**config.mk**
```make
export PLATFORM = asap7
export DESIGN_NAME = reset_sequencer
export DESIGN_NICKNAME = d
export VERILOG_FILES = /design/src/rtl/reset_sequencer.sv
export SDC_FILE = /design/constraint.sdc
export NUM_CORES = 1
export LEC_CHECK = 0
export BUFFER_PORTS_ARGS = -buffer_cell BUFx2_ASAP7_75t_R
export CAP_MARGIN = 20
export CORE_ASPECT_RATIO = 0.8
export CORE_MARGIN = 2
export CORE_UTILIZATION = 50
export CORNER = BC
export DETAILED_ROUTE_END_ITERATION = 7
export PLACE_DENSITY = 0.7
export SYNTH_ARGS = -nofsm -noshare
export SYNTH_HDL_FRONTEND = slang
export SYNTH_SLANG_ARGS = --single-unit
```
**constraint.sdc**
```tcl
# times in ps, capacitances in fF
create_clock -name clk -period 300 [get_ports clk]
set_input_delay 15 -clock clk [delete_from_list [all_inputs] [get_ports clk]]
set_output_delay 15 -clock clk [all_outputs]
set_load 0.5 [all_outputs]
```
**src/rtl/reset_sequencer.sv**
```systemverilog
// Merges button/sw/watchdog requests into one reset event: assert all stages, hold, release lowest first.
// Latency: sw/wdt 1 cycle, button 2+DEBOUNCE_CYCLES+1 cycles; no backpressure, requests are never dropped.
module reset_sequencer #(
    parameter int DEBOUNCE_CYCLES   = 1000,
    parameter int MIN_ASSERT_CYCLES = 16,
    parameter int NUM_STAGES        = 3,
    parameter int STAGE_GAP_CYCLES  = 8,
    parameter int COUNT_WIDTH       = 16
) (
    input  logic                  clk,
    input  logic                  reset_in,
    input  logic                  button_n,
    input  logic                  sw_req,
    input  logic                  wdt_req,
    output logic [NUM_STAGES-1:0] stage_reset_out,
    output logic                  busy,
    output logic [1:0]            cause
);

    localparam logic [COUNT_WIDTH-1:0] DEB_LAST  = COUNT_WIDTH'(DEBOUNCE_CYCLES - 1);
    localparam logic [COUNT_WIDTH-1:0] HOLD_LAST = COUNT_WIDTH'(MIN_ASSERT_CYCLES - 1);
    localparam logic [COUNT_WIDTH-1:0] GAP_LAST  = COUNT_WIDTH'(STAGE_GAP_CYCLES - 1);
    localparam logic [NUM_STAGES-1:0]  LAST_ONE  = NUM_STAGES'(1) << (NUM_STAGES - 1);

    typedef enum logic [1:0] {
        ST_HOLD    = 2'd0,
        ST_RELEASE = 2'd1,
        ST_IDLE    = 2'd2
    } state_t;

    logic                   btn_meta;
    logic                   btn_sync;
    logic                   btn_deb;
    logic                   btn_req;
    logic [COUNT_WIDTH-1:0] deb_cnt;

    always_ff @(posedge clk) begin
        if (reset_in) begin
            btn_meta <= 1'b1;
            btn_sync <= 1'b1;
            btn_deb  <= 1'b1;
            btn_req  <= 1'b0;
            deb_cnt  <= '0;
        end else begin
            btn_meta <= button_n;
            btn_sync <= btn_meta;
            btn_req  <= 1'b0;
            if (btn_sync == btn_deb) begin
                deb_cnt <= '0;
            end else if (deb_cnt == DEB_LAST) begin
                deb_cnt <= '0;
                btn_deb <= btn_sync;
                // old debounced value 1 means this flip is a press
                btn_req <= btn_deb;
            end else begin
                deb_cnt <= deb_cnt + COUNT_WIDTH'(1);
            end
        end
    end

    logic                   request;
    logic                   last_stage;
    logic [NUM_STAGES-1:0]  stage_shifted;
    state_t                 state;
    state_t                 state_nxt;
    logic [COUNT_WIDTH-1:0] cnt;
    logic [COUNT_WIDTH-1:0] cnt_nxt;
    logic [NUM_STAGES-1:0]  stage_nxt;
    logic                   busy_nxt;
    logic [1:0]             cause_nxt;

    assign request       = btn_req | sw_req | wdt_req;
    // Shifting a zero in from bit 0 releases the next stage in index order.
    assign stage_shifted = stage_reset_out << 1;
    assign last_stage    = (stage_reset_out == LAST_ONE);

    always_ff @(posedge clk) begin
        if (reset_in) begin
            state           <= ST_HOLD;
            cnt             <= '0;
            stage_reset_out <= '1;
            busy            <= 1'b1;
            cause           <= 2'b00;
        end else begin
            state           <= state_nxt;
            cnt             <= cnt_nxt;
            stage_reset_out <= stage_nxt;
            busy            <= busy_nxt;
            cause           <= cause_nxt;
        end
    end

    always_comb begin
        state_nxt = state;
        cnt_nxt   = cnt;
        if (request) begin
            state_nxt = ST_HOLD;
            cnt_nxt   = '0;
        end else begin
            case (state)
                ST_HOLD: begin
                    if (!btn_deb) begin
                        cnt_nxt = '0;
                    end else if (cnt == HOLD_LAST) begin
                        cnt_nxt   = '0;
                        state_nxt = last_stage ? ST_IDLE : ST_RELEASE;
                    end else begin
                        cnt_nxt = cnt + COUNT_WIDTH'(1);
                    end
                end
                ST_RELEASE: begin
                    if (cnt == GAP_LAST) begin
                        cnt_nxt = '0;
                        if (last_stage) begin
                            state_nxt = ST_IDLE;
                        end
                    end else begin
                        cnt_nxt = cnt + COUNT_WIDTH'(1);
                    end
                end
                ST_IDLE: begin
                    cnt_nxt = '0;
                end
                default: begin
                    state_nxt = ST_HOLD;
                    cnt_nxt   = '0;
                end
            endcase
        end
    end

    always_comb begin
        stage_nxt = stage_reset_out;
        cause_nxt = cause;
        if (request) begin
            stage_nxt = '1;
            if (wdt_req) begin
                cause_nxt = 2'b11;
            end else if (sw_req) begin
                cause_nxt = 2'b10;
            end else begin
                cause_nxt = 2'b01;
            end
        end else begin
            case (state)
                ST_HOLD: begin
                    if (btn_deb && (cnt == HOLD_LAST)) begin
                        stage_nxt = stage_shifted;
                    end
                end
                ST_RELEASE: begin
                    if (cnt == GAP_LAST) begin
                        stage_nxt = stage_shifted;
                    end
                end
                ST_IDLE: begin
                    stage_nxt = '0;
                end
                default: begin
                    stage_nxt = '1;
                end
            endcase
        end
        busy_nxt = |stage_nxt;
    end

endmodule

```
## Word level (Yosys, flattened, before mapping)

Cells that the tools add are included.

| storage, ports and cells | value |
|---|---|
| flip-flop bits (word level) | 44 |
| bits in latches | 0 |
| RAM bits | 0 |
| bits in read-only memories | 0 |
| input port bits | 5 |
| output and inout port bits | 6 |
| memories kept | 0 |

| cells by class | value |
|---|---|
| add/sub/neg operators | 2 |
| $mul | 0 |
| divide/modulo/power cells | 0 |
| magnitude comparators | 0 |
| equal/unequal tests | 11 |
| shift-type cells | 0 |
| mux-type cells | 16 |
| bitwise gates (word level) | 5 |
| reduce and logical (&&, ||, !) cells | 8 |

Operators with widths:

| operator | number |
|---|---|
| two-way mux 16 bit | 3 |
| adder 16 x 1 -> 16 bit, second input constant | 2 |
| one-hot mux 16 bit (2 select lines) | 1 |
| == test 16 x 10 -> 1 bit, second input constant | 1 |
| == test 16 x 3 -> 1 bit, second input constant | 1 |
| == test 16 x 4 -> 1 bit, second input constant | 1 |
| two-way mux 2 bit | 7 |
| two-way mux 3 bit | 3 |
| one-hot mux 3 bit (3 select lines) | 1 |
| OR reduction 3 bit | 3 |
| inequality test 2 bit, second input constant | 4 |
| one-hot mux 2 bit (3 select lines) | 1 |
| AND reduction 5 bit | 1 |
| == test 3 bit, second input constant | 1 |
| inverter 1 bit | 3 |
| == test 2 x 1 -> 1 bit, second input constant | 1 |
| == test 2 bit, second input constant | 1 |
| zero test 2 bit | 1 |
| OR 1 bit | 2 |
| AND reduction 2 bit | 1 |
| OR reduction 2 bit | 1 |
| == test 1 bit | 1 |
| logical AND 1 bit | 1 |

## Depth between registers and ports, before layout

Gate-level depths: netlist of the first run.

| logic depth | value |
|---|---|
| word-level depth | 6 |
| mapped depth | 8 |
| depth with buffers taken out | 6 |

## Worst setup path after synthesis of the first run

No wires, ideal clock.

| path | value |
|---|---|
| path type | register -> register |
| start point | register cnt[1] |
| end point | register cnt[15] |
| setup time | 14.9 ps |
| arrival time | 230.0 ps |
| required time | 285.1 ps |
| slack | 55.1 ps |
| stages on the path, launching flop included | 7 |
| period minus slack after synthesis | 244.9 ps |
| path through | DFFHQNx1 > OR5x1 > OR4x2 > OR4x2 > OR3x1 > XOR2x2 > AND2x4 |

| on the way | value |
|---|---|
| longest elaborated chain between the ends | 4 |
| elaborated cells between the ends (all ways) | 7 |
| classes of those cells | add/sub (1); eq/ne (2); mux (4) |

Ends and longest elaborated chain:

| element | line | RTL |
|---|---|---|
| start: declaration | 66 | `logic [COUNT_WIDTH-1:0] cnt;` |
| start signal: assignment | 86 | `cnt <= cnt_nxt;` |
| adder 16 x 1 -> 16 bit / == test 16 x 4 -> 1 bit (equally long branches) | 108, 118, 104 |  |
| two-way mux 16 bit | 104 | `end else if (cnt == HOLD_LAST) begin` |
| two-way mux 16 bit | 102 | `if (!btn_deb) begin` |
| one-hot mux 16 bit (2 select lines) * | 100 | `case (state)` |

Every way passes the cells marked *; elsewhere a longest branch is shown, timed or not.
A chain may end at the register's enable or synchronous reset.

## Worst setup path in the final report of the first run

| path | value |
|---|---|
| start point | register cnt[0] |
| end point | register cnt[15] |

The elaborated chain is that of the path after synthesis.

==> results of run 1 <==
-- registers in the layout, indices dropped and copies added (netlist names), 2 cells and up --
register,cells
deb_cnt,16
cause,2
cnt,16
stage_reset_out,3
state,2
-- final cells by class --
type,count,area (µm²)
clock buffers,8,1.36
repair buffers,20,1.46
well taps,48,1.40
inverters,15,0.656
multi-input cells,141,14.2
flip-flops and latches,44,12.8
fillers,268,22.0
-- critical path: cells and delay by family, from the launching register on --
family | cells | cell delay, ps
flops | 1 | 57
xor+xnor | 1 | 27
simple gates | 5 | 163
-- routing by layer --
layer,part of all wire [%],wire length (µm)
M3,44,181
M5,2.2,9
M2,47,194
M6,0,0
M4,5.6,23
M7,0,0
-- synth_stat cells (2+ instances only) --
library cell	count	area (µm²)
AND2x2	8	0.700
AND3x1	27	2.36
AND4x1	8	0.816
AO21x1	4	0.350
BUFx2	3	0.219
DFFHQNx1	44	12.8
INVx1	15	0.656
NAND2x1	23	2.01
NAND3x1	2	0.321
NOR2x1	6	0.525
NOR3x1	2	0.321
OA211x2	4	0.467
OA21x2	3	0.306
OAI21x1	6	0.700
OR2x2	10	0.875
OR3x1	15	1.31
OR4x1	4	0.408
OR4x2	2	0.233
OR5x1	3	0.350
XOR2x2	6	0.962
-- power groups by stage --
stage	Sequential [mW]	Combinational [mW]	Clock, mW
after global placement	0.231	0.00943	0
after global routing	0.223	0.0131	0.204
after detailed placement	0.231	0.00956	0
after CTS	0.222	0.0126	0.198
final	0.222	0.0125	0.195
after floorplan	0.231	0.00801	0
-- metrics by stage --
step	hold WS (ps)	utilization [%]	total power [mW]	area [µm²]	std cells
2_1_floorplan	17.5	-	0.239	28.1	204
3_3_place_gp	31.6	55.4	0.241	29.8	258
3_5_place_dp	31.1	55.4	0.241	29.8	258
4_1_cts	3.70	59.3	0.433	31.9	276
5_1_grt	4.36	59.3	0.440	31.9	276
6_report	5.36	59.3	0.430	31.9	276
-- path summary, 6_finish.rpt --
path	from	endpoint	slack (ps)
hold reg to reg	btn_meta	btn_sync	33
setup / recovery	cnt[0]	cnt[15]	47
hold / removal	reset_in	btn_deb	5
setup reg to reg	cnt[0]	cnt[15]	47
-- placed cells by master, fill, tap and decap left out, types with 2 or more instances in the layout --
master    Yosys  final
OR5x1         3      3
DFFHQNx1     44     44
AO21x1        4      4
NOR2x1        6      6
BUFx24        0      2
AND3x1       27     27
OA21x2        3      3
AND4x1        8      8
INVx1        15     15
OA211x2       4      4
OAI21x1       6      6
BUFx2         3     25
NAND3x1       2      2
XOR2x2        6      6
OR4x2         2      2
AND2x2        8      8
NOR3x1        2      2
OR4x1         4      4
NAND2x1      23     23
OR3x1        15     15
OR2x2        10     10
-- kinds of logic after synthesis --
family | Yosys count | synth area share, %
flip-flops | 44 | 45.7
buffers and inverters | 19 | 3.63
AND/OR/NAND/NOR | 113 | 37.9
AO/OA/AOI/OAI | 21 | 8.83
XOR/XNOR | 7 | 4.00
-- what timing repair did --
item,CTS,global route
resized for setup,0,0
endpoints found under the hold margin,5,0
hold buffers,10,0
endpoints found under the setup margin,0,0
==> impl_metrics.csv, run 1 <==
group,metric,value,unit
drt,routed-via-count,1798,
clocking,clock_sinks,44,
drt,wl_per_cell,1.49,µm
min_path,hp-class,"primary input to flip-flop",
global_route,m2_usage,9.07,%
power_and_ir_drop,p_clk_share,45.4,%
sta,maxSlewViolCount,0,
critical_path,endpoint_kind,"flip-flop",
sta,hold_violations,0,
power_and_ir_drop,seqPwrFrac,51.7,%
status,status,"finished clean",
critical_path,worst_path_most_repeated_cell,"OR4x2",
global_route,busiest_layer,"M2",
critical_path,worstPathRequired,336,ps
run,cap_viol_max_count,0,
finish,area_growth,13.7,%
synth,synth_seq_area_share,45.7,%
drt,drtPass1Iterations,2,
sta,setup_viol_count_final,0,
global_route,grt_remaining_overflow,0,
sta,finalSetupTns,0,ps
floorplanning,chipHeight,10.7,µm
drt,drc,0,
critical_path,max_stage_delay,57,ps
drt,drt_iter0_markers,34,
drt,wl,410,µm
critical_path,cp_max_fo,6,
synth,yosysWarnings,1,
synth,synth_area,28.1,µm²
power_and_ir_drop,power.density,13500,mW/mm²
global_route,m3_usage,6.92,%
sta,finalClockSkew,5.25,ps
power_and_ir_drop,p_comb_share,2.9,%
global_route,grt_pass1_vias,1615,
clocking,clk_pin_slew,31,ps
clocking,clk_latency,42,ps
critical_path,crit_slowest_cell,"DFFHQNx1",
critical_path,crit_type,"flip-flop to flip-flop",
floorplanning,core,53.9,µm²
synth,syn-num-nets,209,
synth,synth_cell_types,29,
finish,antenna_cells,0,
critical_path,r2r_cells,6,
drt,ant_nets,0,
sta,worst_pin_slew,84.1,ps
clocking,postCtsSetupBuffers,0,
clocking,cts_tree,"done",
drt,via_per_inst,6.51,
clocking,cts_root_buf,"BUFx2",
global_route,grt_max_degree,17,
sta,maxSlewHeadroom,73.7,%
global_route,grtUsageTotal,3.79,%
critical_path,start_kind,"flip-flop",
finish,drive_gt1_share,28.9,%
placement,io_buffers,10,
sta,grt_setup_unrepaired,"no",
power_and_ir_drop,p_sw_share,19.4,%
floorplanning,initial_utilization,52.1,%
floorplanning,die_w,12.4,µm
placement,place.gp.congestion,0.562,
global_route,grt_pass1_wl,673,µm
finish,final_nets,232,
sta,layout_setup_ws,47.2,ps
power_and_ir_drop,power_switching,83.3,µW
synth,async_flop_share,0,%
critical_path,crit_chain,"OR5x1 -> OR4x2 -> OR4x2 -> OR3x1 -> XOR2x2 -> AND2x4",
power_and_ir_drop,peakVddDrop,4.07,mV
synth,postSynthAreaPerCell,0.138,µm²
clocking,htree_levels,2,
sta,fin_crit_sh,84.3,%
placement,place_ws,45.9,ps
clocking,clk_path_buf_depth,2,
sta,period_needed,253,ps
floorplanning,ios,11,
min_path,min_delay_path_depth,3,
global_route,use_m4,1.00,%
synth,synth_ff_type,"DFFHQNx1",
floorplanning,die_area,132,µm²
synth,synth_cells,204,
sta,fmax,3960,MHz
critical_path,cp.arrival,289,ps
power_and_ir_drop,p_int,347,µW
floorplanning,row_count,24,
power_and_ir_drop,p_leak,20.1,nW
synth,ys_ff_latch,44,
placement,hpwlAfterDp,293,µm
clocking,cts_buffers,5,
(Power assumes the default switching activity.)
==> inputs of run 2 (changes only) <==
==> constraint.sdc (replaced) <==
# times in ps, capacitances in fF
create_clock -name clk -period 260 [get_ports clk]
set_input_delay 13 -clock clk [delete_from_list [all_inputs] [get_ports clk]]
set_output_delay 13 -clock clk [all_outputs]
set_load 0.5 [all_outputs]
==> run 2 against run 1 <==
- clock power decreased by 13%
- cell area decreased by 0.14%
- combinational power increased by 21%
- non-clock buffer count increased by 4
- register-to-register slack got worse by 26 ps
- die area unchanged
- total power increased by 2.4%
- global-route usage increased by 0.31 points
- sequential power increased by 15%
- sequential cell count unchanged
- count of clock-buffer cells in the layout unchanged
==> impl_metrics.csv, run 2 (synthesis results as in run 1) <==
group,metric,value,unit
critical_path,rr_startpoint,"deb_cnt[4]",
min_path,min_from,"reset_in",
finish,final_nets,236,
drt,via_per_inst,6.51,
finish,area_growth,13.6,%
critical_path,crit_chain,"OR5x1 -> OR3x1 -> OR3x1 -> OR3x1 -> XOR2x2 -> AND2x2",
clocking,clk_latency,40,ps
drt,ant_nets,0,
min_path,hp-class,"primary input to flip-flop",
power_and_ir_drop,power.density,13800,mW/mm²
floorplanning,core,53.9,µm²
floorplanning,die_area,132,µm²
sta,grt_setup_unrepaired,"no",
critical_path,critPathTopFamily,"simple AND/OR/NAND/NOR gates",
global_route,m3_usage,8.36,%
clocking,cts_buffers,5,
floorplanning,initial_utilization,52.1,%
finish,mostFrequentLayoutCells,"44 x DFFHQNx1, 27 x AND3x1, 24 x BUFx2",
placement,place_ws,20.9,ps
sta,maxSlewHeadroom,73.6,%
finish,antenna_cells,0,
sta,finalSetupTns,0,ps
clocking,cts_root_buf,"BUFx2",
global_route,use_m4,1.06,%
critical_path,max_stage_delay,47,ps
finish,drive_gt1_share,30.2,%
clocking,htree_levels,2,
placement,place.gp.congestion,0.553,
min_path,hold_end,"btn_deb",
placement,io_buffers,10,
critical_path,cp.arrival,271,ps
sta,hold_violations,0,
sta,worst_pin_slew,84.6,ps
clocking,clk_pin_slew,29,ps
floorplanning,row_count,24,
sta,whs,2.74,ps
global_route,m2_usage,9.21,%
power_and_ir_drop,power.total,440,µW
critical_path,endpoint_kind,"flip-flop",
clocking,cts_tree,"done",
global_route,grt_remaining_overflow,0,
critical_path,start_kind,"flip-flop",
drt,routed-via-count,1822,
clocking,cts_resized,0,
critical_path,crit_slowest_cell,"DFFHQNx1",
global_route,grt_max_degree,17,
sta,setup_viol_count_final,0,
critical_path,worstPathRequired,292,ps
finish,reg_top3,"cnt x16, deb_cnt x16, stage_reset_out x3",
placement,hpwlAfterDp,322,µm
sta,fmax,4180,MHz
critical_path,crit_type,"flip-flop to flip-flop",
global_route,grt_pass1_wl,738,µm
critical_path,path_buf_inv,0,
floorplanning,ios,11,
finish,final.fill_count,266,
global_route,grtUsageTotal,4.10,%
status,status,"finished clean",
drt,drtPass1Iterations,3,
clocking,clock_sinks,44,
critical_path,r2r_slack,21,ps
drt,drc,0,
drt,wl,433,µm
run,cap_viol_max_count,0,
global_route,grt_pass1_vias,1749,
power_and_ir_drop,peakVddDrop,3.08,mV
critical_path,worst_path_most_repeated_cell,"OR3x1",
drt,drt_iter0_markers,44,
sta,finalClockSkew,3.96,ps
critical_path,reg2reg_to,"deb_cnt[14]",
finish,layout_commonest_cell,"DFFHQNx1",
global_route,busiest_layer,"M2",
drt,wl_per_cell,1.55,µm
min_path,min_delay_path_depth,3,
sta,period_needed,239,ps
clocking,clk_path_buf_depth,2,
floorplanning,chipHeight,10.7,µm
sta,layout_setup_ws,21.0,ps
critical_path,r2r_cells,6,
sta,fin_crit_sh,91.9,%
power_and_ir_drop,p_leak,20.4,nW
sta,maxSlewViolCount,0,
floorplanning,die_w,12.4,µm
critical_path,cp_max_fo,5,
run 2: cell count changes in the layout (fill, tap and decap cells not counted):
cell | before | now
BUFx2 | 25 | 24
BUFx12 | 0 | 2
BUFx24 | 2 | 0
BUFx3 | 0 | 5
run 2: worst max-delay path by stage:
stage	cells past startpoint	endpoint	from
floorplan	6	cnt[15]	cnt[1]
global route	6	deb_cnt[14]	deb_cnt[0]
CTS	6	deb_cnt[14]	deb_cnt[0]
global placement	6	deb_cnt[14]	deb_cnt[0]
detailed placement	6	deb_cnt[14]	deb_cnt[0]
finish	6	deb_cnt[14]	deb_cnt[4]
run 2: timing repair:
| action | 4_1_cts | 5_1_grt |
|---|---|---|
| hold endpoints to repair | 5 | 0 |
| setup buffers | 0 | 0 |
| hold buffers | 9 | 0 |
run 2: stage by stage:
| stage | util (%) | cell area, µm² | instances |
|---|---|---|---|
| floorplan | - | 28.1 | 204 |
| global route | 59.2 | 31.9 | 280 |
| CTS | 59.2 | 31.9 | 280 |
| global placement | 56.2 | 30.3 | 263 |
| finish | 59.2 | 31.9 | 280 |
| detailed placement | 56.2 | 30.3 | 263 |
run 2: cell type report:
cell class | instances | area, µm² | area share [%]
inverters | 15 | 0.656 | 2.06
repair buffers | 24 | 1.82 | 5.72
multi-input cells | 141 | 14.2 | 44.6
flip-flops and latches | 44 | 12.8 | 40.2
well taps | 48 | 1.40 | 4.39
clock buffers | 8 | 0.948 | 2.97
run 2: per-layer routing:
layer | up-vias | wire length (µm)
M4 | 9 | 19
M7 | - | 0
M1 | 761 | -
M3 | 60 | 213
M5 | 0 | 6
M2 | 992 | 193
M6 | 0 | 0
run 2: tightest hold or removal path: cells and delay by family:
kind,cells,cell delay [ps]
compound gates,1,15
buf+inv,2,28
run 2: where the power goes:
| part | internal [mW] | switching [mW] | total [mW] |
|---|---|---|---|
| Sequential | 0.255 | 0.00130 | 0.256 |
| Combinational | 0.00775 | 0.00732 | 0.0151 |
| Clock | 0.0875 | 0.0817 | 0.169 |
| Total | 0.350 | 0.0903 | 0.440 |
==> inputs of run 3 (changes only) <==
--- a/config.mk
+++ b/config.mk
@@ -13,6 +13,7 @@
 export CORNER = BC
 export DETAILED_ROUTE_END_ITERATION = 7
 export PLACE_DENSITY = 0.7
+export REMOVE_ABC_BUFFERS = 1
 export SYNTH_ARGS = -nofsm -noshare
 export SYNTH_HDL_FRONTEND = slang
 export SYNTH_SLANG_ARGS = --single-unit
==> run 3 against run 2 <==
- sequential cell count unchanged
- first-iteration DRC count grew 36%
- routed wire length decreased by 5.8%
- critical endpoint unchanged
- highest routed layer unchanged
==> impl_metrics.csv, run 3 (synthesis results as in run 1) <==
group,metric,value,unit
critical_path,crit_chain,"OR5x1 -> OR3x1 -> OR3x1 -> OR3x1 -> XOR2x2 -> AND2x2",
clocking,cts_tree,"done",
finish,mostFrequentLayoutCells,"44 x DFFHQNx1, 27 x AND3x1, 26 x BUFx2",
global_route,grtUsageTotal,4.00,%
finish,reg_top3,"cnt x16, deb_cnt x16, stage_reset_out x3",
critical_path,rr_startpoint,"deb_cnt[0]",
floorplanning,core,53.9,µm²
power_and_ir_drop,p_leak,20.7,nW
min_path,min_from,"sw_req",
critical_path,worstPathRequired,294,ps
drt,via_per_inst,6.34,
drt,ant_nets,0,
global_route,grt_pass1_vias,1688,
min_path,hold_end,"cause[1]",
floorplanning,initial_utilization,52.1,%
critical_path,crit_type,"flip-flop to flip-flop",
sta,fmax,4190,MHz
floorplanning,die_area,132,µm²
sta,finalClockSkew,4.27,ps
clocking,htree_levels,2,
floorplanning,die_w,12.4,µm
sta,fin_crit_sh,91.7,%
clocking,clk_latency,41,ps
placement,hpwlAfterDp,300,µm
critical_path,start_kind,"flip-flop",
clocking,cts_root_buf,"BUFx2",
global_route,grt_max_degree,17,
clocking,clk_path_buf_depth,2,
drt,routed-via-count,1788,
sta,worst_pin_slew,82.8,ps
critical_path,r2r_cells,6,
floorplanning,chipHeight,10.7,µm
min_path,hp-class,"primary input to flip-flop",
critical_path,cp_max_fo,5,
finish,design_area,32.2,µm²
min_path,min_delay_path_depth,5,
floorplanning,ios,11,
power_and_ir_drop,peakVddDrop,4.70,mV
sta,maxSlewViolCount,0,
critical_path,reg2reg_to,"deb_cnt[14]",
global_route,grt_pass1_wl,715,µm
status,status,"finished clean",
clocking,postCtsSetupBuffers,0,
drt,drc,0,
critical_path,max_stage_delay,52,ps
critical_path,crit_slowest_cell,"DFFHQNx1",
drt,wl,408,µm
critical_path,worst_path_most_repeated_cell,"OR3x1",
sta,finalSetupTns,0,ps
placement,placed_cell_area,30.3,µm²
drt,wl_per_cell,1.45,µm
sta,grt_setup_unrepaired,"no",
placement,place.gp.congestion,0.573,
sta,whs,10.3,ps
critical_path,cp.arrival,272,ps
drt,drtPass1Iterations,3,
finish,area_growth,14.6,%
run,cap_viol_max_count,0,
sta,maxSlewHeadroom,74.1,%
critical_path,r2r_slack,22,ps
power_and_ir_drop,power.total,465,µW
clocking,clock_sinks,44,
clocking,cts_resized,0,
sta,period_needed,238,ps
finish,drive_gt1_share,30.8,%
clocking,hold_buffers,10,
clocking,cts_buffers,5,
finish,final_nets,238,
drt,drt_iter0_markers,60,
global_route,grt_remaining_overflow,0,
sta,hold_violations,0,
finish,antenna_cells,0,
power_and_ir_drop,power.density,14400,mW/mm²
placement,io_buffers,10,
sta,setup_viol_count_final,0,
clocking,clk_pin_slew,32,ps
finish,layout_commonest_cell,"DFFHQNx1",
critical_path,endpoint_kind,"flip-flop",
floorplanning,row_count,24,
-- run 3: cell count changes in the layout (fill, tap and decap cells not counted), sizes merged --
cell / previous run / this run
BUF: 32 / 33
INV: 15 / 16
-- run 3: worst max-delay path, delay by kind of cell (launching register included) --
family | cells | cell delay [ps]
XOR/XNOR | 1 | 28
flip-flops | 1 | 52
AND/OR/NAND/NOR | 5 | 150
-- run 3: worst max-delay path by stage --
stage	from	cells after the start	to
final	deb_cnt[0]	6	deb_cnt[14]
after global routing	deb_cnt[0]	6	deb_cnt[14]
after CTS	deb_cnt[0]	6	deb_cnt[14]
after detailed placement	deb_cnt[0]	6	deb_cnt[14]
after global placement	deb_cnt[0]	6	deb_cnt[14]
after floorplan	cnt[0]	6	cnt[15]
-- run 3: stage by stage --
step	cells	setup WS (ps)	util, %
global route	282	15.4	59.7
CTS	281	21.7	59.6
floorplan	200	13.5	-
detailed placement	263	20.7	56.2
finish	282	21.6	59.7
global placement	263	24.9	56.2
-- run 3: where the power goes --
part           total [mW]  leakage (nW)  switching [mW]  internal (mW)
sequential          0.256          6.97         0.00124          0.255
combinational      0.0155          12.7         0.00729        0.00824
clock               0.194         0.951          0.0878          0.106
total               0.465          20.7          0.0963          0.369
-- run 3: final cells by class --
cell class | count | area, µm²
Fill cell | 252 | 21.7
Multi-Input combinational cell | 141 | 14.2
Sequential cell | 44 | 12.8
Timing Repair Buffer | 26 | 1.97
Tap cell | 48 | 1.40
Clock buffer | 7 | 1.04
Inverter | 15 | 0.656
Clock inverter | 1 | 0.0729
-- run 3: routing by layer --
layer  track usage [%]  vias to the layer above  wire length (µm)
M1                   -                      765                 -
M2                9.58                      931               189
M3                7.23                       81               184
M4                1.46                       11                26
M5                1.20                        0                 8
M6                   0                        0                 0
M7                   0                        -                 0
